## config.mk

```make
export PLATFORM = asap7
export DESIGN_NAME = seg_p2s_shifter
export DESIGN_NICKNAME = d
export VERILOG_FILES = /design/src/rtl/seg_p2s_shifter.sv
export SDC_FILE = /design/constraint.sdc
export NUM_CORES = 1
export LEC_CHECK = 0
export BUFFER_PORTS_ARGS = -buffer_cell BUFx2_ASAP7_75t_R
export CORE_MARGIN = 1.2
export CORE_UTILIZATION = 52
export CORNER = TC
export CTS_BUF_LIST = BUFx16f_ASAP7_75t_R
export CTS_CLUSTER_SIZE = 14
export DETAILED_ROUTE_END_ITERATION = 10
export GPL_TIMING_DRIVEN = 0
export PLACE_DENSITY = 0.78
export SYNTH_ARGS = -nofsm -noshare
export SYNTH_HDL_FRONTEND = slang
export SYNTH_SLANG_ARGS = --single-unit
```

## constraint.sdc

```tcl
# times in ps, capacitances in fF
create_clock -name clk_i -period 240 [get_ports clk_i]
set_input_delay 48 -clock clk_i [delete_from_list [all_inputs] [get_ports clk_i]]
set_output_delay 48 -clock clk_i [all_outputs]
set_load 2 [all_outputs]
```

## src/rtl/seg_p2s_shifter.sv

```systemverilog
// Serialises a 64-bit active-low segment image LSB-first into a 74x164 chain.
// Each bit is DIV cycles with s_clk low for setup, then DIV cycles with s_clk high.
module seg_p2s_shifter #(
  parameter int DIV  = 2,
  parameter bit AUTO = 1'b0
) (
  input  logic        clk_i,
  input  logic        rst_i,
  input  logic [63:0] seg_txt_i,
  input  logic        start_i,
  output logic        busy_o,
  output logic        done_o,
  output logic        s_clk_o,
  output logic        s_dat_o,
  output logic        s_pen_o,
  output logic        s_clrn_o
);

  localparam int             DW       = $clog2(DIV) + 1;
  localparam logic [DW-1:0]  DIV_LAST = DW'(DIV - 1);

  typedef enum logic {IDLE, SHIFT} state_t;

  state_t        state_q;
  logic [63:0]   shreg_q;
  logic [5:0]    bitcnt_q;
  logic [DW-1:0] divcnt_q, divcnt_d;
  logic          busy_q, done_q, s_clk_q, s_pen_q, s_clrn_q;
  logic          phase_end, last_bit;

  assign phase_end = (divcnt_q == DIV_LAST);
  assign last_bit  = (bitcnt_q == 6'd63);
  assign divcnt_d  = phase_end ? '0 : divcnt_q + DW'(1);

  always_ff @(posedge clk_i) begin
    if (rst_i) begin
      state_q  <= IDLE;
      shreg_q  <= '0;
      bitcnt_q <= '0;
      divcnt_q <= '0;
      busy_q   <= 1'b0;
      done_q   <= 1'b0;
      s_clk_q  <= 1'b0;
      s_pen_q  <= 1'b1;
      s_clrn_q <= 1'b0;
    end else begin
      s_clrn_q <= 1'b1;
      done_q   <= 1'b0;
      case (state_q)
        IDLE: begin
          if (start_i || AUTO) begin
            state_q  <= SHIFT;
            shreg_q  <= seg_txt_i;
            bitcnt_q <= '0;
            divcnt_q <= '0;
            busy_q   <= 1'b1;
            s_pen_q  <= 1'b0;
            s_clk_q  <= 1'b0;
          end
        end
        SHIFT: begin
          divcnt_q <= divcnt_d;
          if (phase_end) begin
            if (!s_clk_q) begin
              s_clk_q <= 1'b1;
            end else if (last_bit) begin
              // shreg_q[0] keeps bit 63, so serial data holds the last bit
              state_q <= IDLE;
              busy_q  <= 1'b0;
              s_clk_q <= 1'b0;
              s_pen_q <= 1'b1;
              done_q  <= 1'b1;
            end else begin
              // next bit appears together with the falling serial clock
              s_clk_q  <= 1'b0;
              shreg_q  <= {1'b0, shreg_q[63:1]};
              bitcnt_q <= bitcnt_q + 6'd1;
            end
          end
        end
        default: state_q <= IDLE;
      endcase
    end
  end

  assign busy_o   = busy_q;
  assign done_o   = done_q;
  assign s_clk_o  = s_clk_q;
  assign s_dat_o  = shreg_q[0];
  assign s_pen_o  = s_pen_q;
  assign s_clrn_o = s_clrn_q;

endmodule

```

==> impl_metrics.csv, run 1 <==
group,metric,value,unit
power,p_seq_share,40.4,%
cts,tritoncts,"done",
routing,avgRoutedWirePerCell,2.09,µm
logic_synthesis,syn_inst,453,
routing,route.antenna.remaining_nets,0,
timing,final_max_slew_viol_count,0,
min_path,min_path_cells,2,
logic_synthesis,syn-num-nets,520,
worst_setup_path,cp_cell_sequence,"OR4x2, OR3x1, AO21x2, BUFx12f, BUFx6f, AOI211x1",
worst_setup_path,critPathLaunchType,"register",
logic_synthesis,synth_adder_area_share,0,%
logic_synthesis,synth_comb_area_leader,"compound AO/OA/AOI/OAI gates",
min_path,hold_path_class,"input port to register",
place,placed_area,71.0,µm²
finish,fin_nets,622,
worst_setup_path,cp.required,269,ps
timing,relSlewSlack,77.7,%
timing,setup_viol,69,
finish,area_growth,22.6,%
floorplan,dieArea,181,µm²
timing,layout_setup_ws,-23.1,ps
worst_setup_path,critPathArrivalTime,292,ps
global_routing,grt_pass1_vias,4723,
worst_setup_path,r2r_slack,-23,ps
routing,routed_wl,1340,µm
timing,fin_crit_sh,110,%
routing,first_iter_violations,173,
outcome,status,"complete, but fails checks",
finish,final_cell_mix,"BUFx2 (105), DFFHQNx1 (77), OA21x2 (67)",
logic_synthesis,ys_ff_latch,78,
floorplan,die_w,13.5,µm
floorplan,pin_count,73,
place,gp_congestion,0.542,
routing,drt_pass1_iterations,3,
floorplan,initial_core_util,53.6,%
place,portBuffers,71,
place,dp_hpwl,899,µm
power,power_switching,0.278,mW
routing,num_vias,4886,
power,power.internal,0.805,mW
worst_setup_path,worstSetupPathType,"register to register",
worst_setup_path,path_buf_inv,2,
logic_synthesis,synth_cell_types,25,
worst_setup_path,reg2reg_depth,6,
logic_synthesis,synth_area,63.5,µm²
cts,numCtsBuffers,9,
cts,cts_root_buf,"BUFx16f",
worst_setup_path,end_kind,"register",
place,dp_slack,-57.8,ps
job,drv_cap,0,
cts,insertion_delay,47,ps
timing,rsz0062_at_grt,"yes",
power,leakagePower,65.2,nW
finish,fillers,590,
floorplan,core-area,118,µm²
cts,cts_buffer_depth,2,
finish,design_area,77.9,µm²
logic_synthesis,yosysWarnings,1,
cts,clkSlewWorstSetupHoldPaths,11,ps
cts,htree_levels,3,
power,ir_worst_vdd,7870,µV
floorplan,rows,40,
logic_synthesis,synth_xor_area_share,0.253,%
timing,final.min_clock_period,263,ps
routing,vias_per_cell,7.63,
routing,drc,0,
finish,n_antenna_cell,0,
logic_synthesis,syn_avg_cell_area,0.140,µm²
worst_setup_path,slowest_delay,60,ps
worst_setup_path,cpMaxStageDelayCell,"DFFHQNx2",
power,combPwrFrac,19.9,%
global_routing,track_usage,8.96,%
timing,finClkSkew,3.90,ps
worst_setup_path,crit_cells,6,
logic_synthesis,synth-compound-area-share,42.6,%
power,p_total,1.08,mW
finish,final_common_cell,"BUFx2",
floorplan,die_h,13.5,µm
global_routing,grt_max_degree,13,
global_routing,grt_overflow_total,0,
timing,fmax,3.80,GHz
finish,fin_util,65.8,%
cts,clock-sinks,78,
power,powerDensity,13900,mW/mm²
timing,tightest_slew,71.5,ps
logic_synthesis,ys_seq_area_share,35.8,%
outcome,violations,"negative setup slack",
finish,layout-drive-gt1-share,54.1,%
worst_setup_path,crit_family,"simple AND/OR/NAND/NOR gates",
power,power_frac_clock,39.7,%
global_routing,grt_pass1_wl,2160,µm
timing,hold_violations,0,
worst_setup_path,cp_max_fo,8,
logic_synthesis,synthSimpleGateAreaFrac,13.7,%
power,p_sw_share,25.7,%
Yosys cell counts:
library cell	number	area share [%]
NOR2x1	6	0.83
AND3x1	5	0.69
OR2x2	3	0.41
NOR3x1	1	0.25
AND4x1	3	0.48
XOR2x2	1	0.25
OR4x1	3	0.48
AOI211x1	62	17
AO221x1	1	0.23
AND2x2	2	0.28
DFFHQNx1	78	36
NAND2x1	65	9.0
AO32x1	3	0.55
AO21x1	4	0.55
OA21x2	67	11
INVx1	16	1.1
OR3x1	8	1.1
OA211x2	66	12
OAI21x1	3	0.55
AOI21x1	1	0.18
OAI22x1	1	0.23
BUFx6f	5	1.1
BUFx2	47	5.4
OR4x2	1	0.18
OA31x2	1	0.34
final timing paths:
kind                       from           to
setup reg to reg    bitcnt_q[0]  shreg_q[34]
hold / removal    seg_txt_i[63]  shreg_q[63]
setup / recovery    bitcnt_q[0]  shreg_q[34]
hold reg to reg     shreg_q[44]  shreg_q[44]
registers in the layout, indices dropped and copies added, names as in the netlist:
signal    cells
shreg_q      64
bitcnt_q      6
divcnt_q      2
busy_o        1
done_o        1
s_clk_o       1
s_clrn_o      1
s_pen_o       1
state_q       1
layer usage:
metal	routed length [µm]	global-route usage [%]	part of all wire (%)	vias to the layer above
M4	133	2.77	9.9	52
M3	644	17.2	48	304
M6	0	0	0	0
M5	55	3.14	4.1	0
M7	0	0	0	-
M2	504	20.7	38	2658
M1	-	-	-	1872
what timing repair did:
item | in CTS | in global routing
pin swaps | 3 | 3
setup buffers | 13 | 3
endpoints found under the setup margin | 75 | 71
gates cloned | 2 | 3
gates resized for setup | 33 | 10
hold buffers | 0 | 0
through the flow:
stage	std cells	TNS (ps)	hold WS [ps]
after floorplan	453	-2212	58.0
after global placement	604	-3606	70.0
after detailed placement	604	-3635	71.3
after CTS	635	-1011	27.4
after global routing	640	-1676	26.8
final	640	-1266	27.9
kinds of logic (layout without fill, tap and decap cells):
| group | Yosys count | after routing |
|---|---|---|
| AND/OR/NAND/NOR | 97 | 97 |
| buffers and inverters | 68 | 175 |
| flip-flops | 78 | 78 |
| AO/OA/AOI/OAI | 209 | 209 |
| XOR/XNOR | 1 | 1 |
power by group through the flow:
| stage | Combinational [mW] | Clock, mW | Sequential, mW |
|---|---|---|---|
| floorplan | 0.165 | 0 | 0.443 |
| global placement | 0.201 | 0 | 0.445 |
| detailed placement | 0.202 | 0 | 0.446 |
| CTS | 0.212 | 0.431 | 0.437 |
| global route | 0.226 | 0.444 | 0.438 |
| finish | 0.216 | 0.430 | 0.437 |
cell type report:
| class | instances | area (µm²) | share of cell area, % |
|---|---|---|---|
| buffer | 52 | 5.29 | 6.80 |
| sequential | 78 | 22.8 | 29.2 |
| clock inverter | 7 | 0.423 | 0.543 |
| timing repair buffer | 91 | 7.38 | 9.47 |
| clock buffer | 9 | 2.89 | 3.71 |
| multi-input combinational | 307 | 36.1 | 46.4 |
| inverter | 16 | 0.700 | 0.899 |
| tap | 80 | 2.33 | 3.00 |
No activity file was read; power rests on OpenSTA's default activity.
==> run 2, diff against run 1 <==
--- a/config.mk
+++ b/config.mk
@@ -6,6 +6,7 @@
 export NUM_CORES = 1
 export LEC_CHECK = 0
 export BUFFER_PORTS_ARGS = -buffer_cell BUFx2_ASAP7_75t_R
+export CORE_ASPECT_RATIO = 0.6
 export CORE_MARGIN = 1.2
 export CORE_UTILIZATION = 52
 export CORNER = TC
==> run 2 against run 1 <==
Against the previous run: the flow still finishes with violations (negative setup slack); global-route usage increased by 0.58 points; clock power decreased by 3%; highest routed layer unchanged; die area increased by 0.96%; critical path depth unchanged; utilization decreased by 0.57 points; via count increased by 0.49%; design area decreased by 0.47%; count of clock-buffer cells in the layout unchanged.
==> impl_metrics.csv, run 2 (synthesis gave the netlist of run 1 again) <==
group,metric,value,unit
routing,vias_per_cell,7.89,
timing,fin_crit_sh,115,%
routing,m2_length,586,µm
floorplan,die_h,11.0,µm
timing,finClkSkew,5.05,ps
global_routing,grt_overflow_total,0,
timing,rsz0062_at_grt,"yes",
cts,htree_levels,3,
cts,cts_buffer_depth,2,
outcome,violations,"negative setup slack",
routing,drc,0,
cts,clkSlewWorstSetupHoldPaths,11,ps
timing,hold_ws,26.9,ps
place,dp_hpwl,957,µm
floorplan,pin_count,73,
outcome,status,"complete, but fails checks",
routing,first_iter_violations,172,
worst_setup_path,critPathLaunchType,"register",
power,ir_worst_vdd,5270,µV
cts,tritoncts,"done",
global_routing,grt_pass1_wl,2270,µm
global_routing,track_usage,9.53,%
routing,num_vias,4910,
routing,dr_wl_m3,624,µm
floorplan,initial_core_util,53.4,%
place,placed_area,70.5,µm²
routing,route.antenna.remaining_nets,0,
place,portBuffers,71,
power,powerDensity,13900,mW/mm²
cts,cts_hold_buf,0,
floorplan,rows,31,
finish,reg.largest.list,"shreg_q: 64 flops, bitcnt_q: 6 flops, divcnt_q: 2 flops",
routing,dr_wl_m4,155,µm
finish,layout-drive-gt1-share,53.4,%
global_routing,grt_max_degree,12,
cts,cts_root_buf,"BUFx16f",
routing,highest_layer,"M5",
finish,final_cell_mix,"BUFx2 (104), DFFHQNx1 (78), OA21x2 (67)",
timing,tightest_slew,75.1,ps
worst_setup_path,worstSetupPathType,"register to register",
timing,layout_setup_ws,-34.8,ps
routing,routed_wl,1410,µm
timing,final_max_slew_viol_count,0,
floorplan,die_w,16.7,µm
routing,drt_pass1_iterations,4,
worst_setup_path,cp.required,270,ps
floorplan,dieArea,183,µm²
global_routing,grt_pass1_vias,4615,
worst_setup_path,end_kind,"register",
worst_setup_path,cp_max_fo,10,
timing,final.min_clock_period,275,ps
timing,hold_violations,0,
timing,setup_viol,72,
finish,area_growth,22.1,%
timing,fmax,3.64,GHz
min_path,hold_path_class,"input port to register",
finish,largest_register,"shreg_q",
finish,n_antenna_cell,0,
finish,largest_register_ffs,64,
power,leakagePower,65.8,nW
floorplan,core-area,119,µm²
place,gp_congestion,0.556,
finish,fillers,577,
cts,clock-sinks,78,
finish,design_area,77.5,µm²
cts,insertion_delay,49,ps
routing,avgRoutedWirePerCell,2.27,µm
worst_setup_path,critPathArrivalTime,304,ps
place,numPlacedInstances,586,
job,drv_cap,0,
cts,numCtsBuffers,9,
timing,fin_tns_setup,-1948,ps
finish,final_common_cell,"BUFx2",
timing,relSlewSlack,76.5,%
finish,fin_nets,623,
finish,final_cells,622,
==> run 2: cell count changes in the layout (fill, tap and decap cells not counted) <==
cell and change:
INVx1 +3, DFFHQNx2 -1, DFFHQNx1 +1, BUFx4f +3, BUFx3 -3, INVx3 -2, INVx2 -2, BUFx2 -1
BUFx6f +2
==> run 2: final cells by class <==
class	count	area, µm²	share of cell area (%)
Tap cell	62	1.81	2.33
Buffer	52	5.50	7.09
Clock buffer	9	2.89	3.72
Multi-Input combinational cell	307	36.1	46.6
Clock inverter	6	0.292	0.376
Timing Repair Buffer	92	7.48	9.65
Inverter	16	0.700	0.903
Sequential cell	78	22.7	29.3
==> run 2: worst max-delay path: stages, from the launching register on <==
cell and delay, ps:
DFFHQNx1 53, OR4x2 59, OR3x1 38, AO21x2 33
BUFx6f 27, BUFx12f 23, AOI211x1 17
==> run 2: layer usage <==
metal | global-route usage [%] | vias to the layer above
M4 | 3.29 | 54
M7 | 0 | -
M2 | 23.9 | 2614
M1 | - | 1873
M3 | 16.7 | 369
M6 | 0 | 0
M5 | 2.84 | 0
==> run 2: worst paths after layout <==
kind / cells after the start / endpoint / start / slack [ps]
worst max-delay path: 6 / shreg_q[61] / bitcnt_q[2] / -35
worst min-delay path: 2 / shreg_q[63] / seg_txt_i[63] / 27
worst max register to register: 6 / shreg_q[61] / bitcnt_q[2] / -35
worst min register to register: 2 / s_pen_o / s_pen_o / 71
==> run 2: per-stage QoR <==
stage / total power [mW] / setup WS [ps] / utilization (%)
after floorplan: 0.608 / -38.0 / -
after global placement: 0.646 / -58.0 / 59.3
after detailed placement: 0.649 / -58.9 / 59.3
after CTS: 1.07 / -25.3 / 64.9
after global routing: 1.10 / -39.3 / 65.2
final: 1.07 / -34.8 / 65.2
==> run 2: what timing repair did <==
item,in CTS,in global routing
pin swaps,4,7
setup endpoints to repair,75,75
setup buffers,15,2
gates resized for setup,43,7
gates cloned,4,1
==> run 2: report_power, final <==
group          total [mW]  internal, mW  switching, mW
Combinational       0.218         0.117          0.101
Clock               0.419         0.261          0.158
Sequential          0.437         0.424         0.0135
==> run 3, diff against run 2 <==
--- a/config.mk
+++ b/config.mk
@@ -15,6 +15,7 @@
 export DETAILED_ROUTE_END_ITERATION = 10
 export GPL_TIMING_DRIVEN = 0
 export PLACE_DENSITY = 0.78
+export SETUP_SLACK_MARGIN = 50.0
 export SYNTH_ARGS = -nofsm -noshare
 export SYNTH_HDL_FRONTEND = slang
 export SYNTH_SLANG_ARGS = --single-unit
==> run 3 against run 2 <==
Against the previous run: the flow still finishes with violations (negative setup slack); setup slack better by 9.4 ps; power up 1.6%; sequential cell count did not move; design area is 3.6% higher; global-route usage rose by 0.20 points; maximum frequency increased by 3.6%; sequential power about the same; utilization rose by 2.3 points; clock power rose by 2%; clock skew decreased by 1.5 ps; critical path depth is the same; via count grew 3.0%; highest routed layer unchanged.
==> impl_metrics.csv, run 3 (synthesis gave the netlist of run 1 again) <==
group,metric,value,unit
worst_setup_path,endpoint,"bitcnt_q[5]",
place,placed_area,70.9,µm²
worst_setup_path,critPathArrivalTime,306,ps
global_routing,track_usage,9.74,%
routing,drc,0,
min_path,hold_path_class,"input port to register",
timing,hold_ws,27.3,ps
worst_setup_path,r2r_end,"bitcnt_q[5]",
timing,hold_violations,0,
cts,tritoncts,"done",
finish,final_common_cell,"BUFx2",
finish,design_area,80.3,µm²
worst_setup_path,crit_cells,6,
power,powerDensity,13600,mW/mm²
finish,area_growth,26.4,%
place,portBuffers,71,
floorplan,core-area,119,µm²
worst_setup_path,cp-startpoint,"bitcnt_q[3]",
routing,drt_pass1_iterations,3,
outcome,status,"complete, but fails checks",
routing,routed_wl,1460,µm
floorplan,die_h,11.0,µm
timing,final_max_slew_viol_count,0,
routing,num_vias,5058,
cts,insertion_delay,48,ps
place,dp_hpwl,951,µm
floorplan,rows,31,
worst_setup_path,path_buf_inv,2,
routing,first_iter_violations,131,
power,leakagePower,71.8,nW
worst_setup_path,cp.required,280,ps
cts,htree_levels,3,
timing,fin_crit_sh,111,%
cts,clock-sinks,78,
routing,route.antenna.remaining_nets,0,
cts,numCtsBuffers,9,
place,dp_slack,-57.1,ps
finish,largest_register,"shreg_q",
global_routing,grt_max_degree,13,
timing,layout_setup_ws,-25.4,ps
floorplan,pin_count,73,
global_routing,grt_pass1_wl,2330,µm
timing,fmax,3.77,GHz
routing,vias_per_cell,7.90,
timing,final.min_clock_period,265,ps
floorplan,die_w,16.7,µm
timing,tightest_slew,80.3,ps
finish,reg.largest.list,"shreg_q: 64 flops, bitcnt_q: 6 flops, divcnt_q: 2 flops",
floorplan,dieArea,183,µm²
worst_setup_path,critPathLaunchType,"register",
worst_setup_path,end_kind,"register",
timing,relSlewSlack,74.9,%
global_routing,grt_overflow_total,0,
timing,finClkSkew,3.51,ps
finish,layout-drive-gt1-share,55.7,%
worst_setup_path,worstSetupPathType,"register to register",
worst_setup_path,reg2reg_depth,6,
worst_setup_path,cpMaxStageDelayCell,"OR4x2",
finish,fin_nets,640,
floorplan,initial_core_util,53.4,%
routing,avgRoutedWirePerCell,2.29,µm
worst_setup_path,timing.rr.start,"bitcnt_q[3]",
power,ir_worst_vdd,4870,µV
worst_setup_path,cp_cell_sequence,"OR4x2, OR3x1, AO21x2, BUFx6f, BUFx3, AO32x1",
job,drv_cap,0,
worst_setup_path,slowest_delay,55,ps
worst_setup_path,crit_family,"simple AND/OR/NAND/NOR gates",
timing,fin_tns_setup,-1313,ps
finish,n_antenna_cell,0,
timing,setup_viol,69,
cts,cts_buffer_depth,2,
finish,fin_util,67.5,%
timing,rsz0062_at_grt,"yes",
finish,fillers,550,
worst_setup_path,r2r_slack,-25,ps
outcome,violations,"negative setup slack",
finish,largest_register_ffs,64,
global_routing,grt_pass1_vias,4720,
cts,clkSlewWorstSetupHoldPaths,11,ps
worst_setup_path,cp_max_fo,5,
finish,final_cell_mix,"BUFx2 (97), DFFHQNx1 (78), OA21x2 (67)",
place,gp_congestion,0.545,
cts,cts_root_buf,"BUFx16f",
[run 3: cell count changes in the layout (fill, tap and decap cells not counted), sizes merged]
cell  delta
BUF     +17
INV      +1
[run 3: power breakdown]
part / leakage (nW) / switching [mW] / internal, mW
Sequential: 17.6 / 0.0136 / 0.424
Clock: 4.96 / 0.165 / 0.264
Combinational: 49.3 / 0.102 / 0.124
Total: 71.8 / 0.280 / 0.811
[run 3: cell type report]
class	instances	area, µm²	share of cell area, %
Buffer	52	6.15	7.66
Clock buffer	9	2.89	3.60
Clock inverter	7	0.408	0.509
Inverter	16	0.714	0.890
Multi-Input combinational cell	307	36.3	45.3
Sequential cell	78	22.7	28.3
Tap cell	62	1.81	2.25
Timing Repair Buffer	109	9.23	11.5
[run 3: through the flow]
step | cells | power, mW
after floorplan | 453 | 0.610
after global placement | 586 | 0.649
after detailed placement | 586 | 0.651
after CTS | 633 | 1.09
after global routing | 640 | 1.12
final | 640 | 1.09
[run 3: worst register-to-register path: cells and delay by family (launching register included)]
kind / cells / stage delay [ps]
compound gates: 2 / 64
buf+inv: 2 / 50
flops: 1 / 53
simple gates: 2 / 92
[run 3: repair_timing]
action                                  4_1_cts  5_1_grt
gates cloned                                  6        1
gates resized for setup                      64        9
hold endpoints to repair                      0        0
pin swaps                                     8       10
endpoints found under the setup margin       78       78
setup buffers                                25        6
hold buffers                                  0        0
[run 3: per-layer routing]
layer | vias to the layer above | routed length [µm] | GRT usage [%]
M2 | 2774 | 617 | 24.8
M6 | 0 | 0 | 0
M1 | 1908 | - | -
M5 | 0 | 38 | 2.27
M7 | - | 0 | 0
M3 | 331 | 653 | 17.2
M4 | 45 | 153 | 3.31
[run 3: worst min-delay path by stage]
| stage | slack, ps | endpoint | depth (start not counted) | startpoint |
|---|---|---|---|---|
| CTS | 27 | shreg_q[63] | 2 | seg_txt_i[63] |
| global route | 25 | shreg_q[63] | 2 | seg_txt_i[63] |
| finish | 27 | shreg_q[63] | 2 | seg_txt_i[63] |
| detailed placement | 71 | done_o | 2 | s_clk_o |
| global placement | 70 | s_pen_o | 2 | s_pen_o |
| floorplan | 58 | state_q | 2 | start_i |
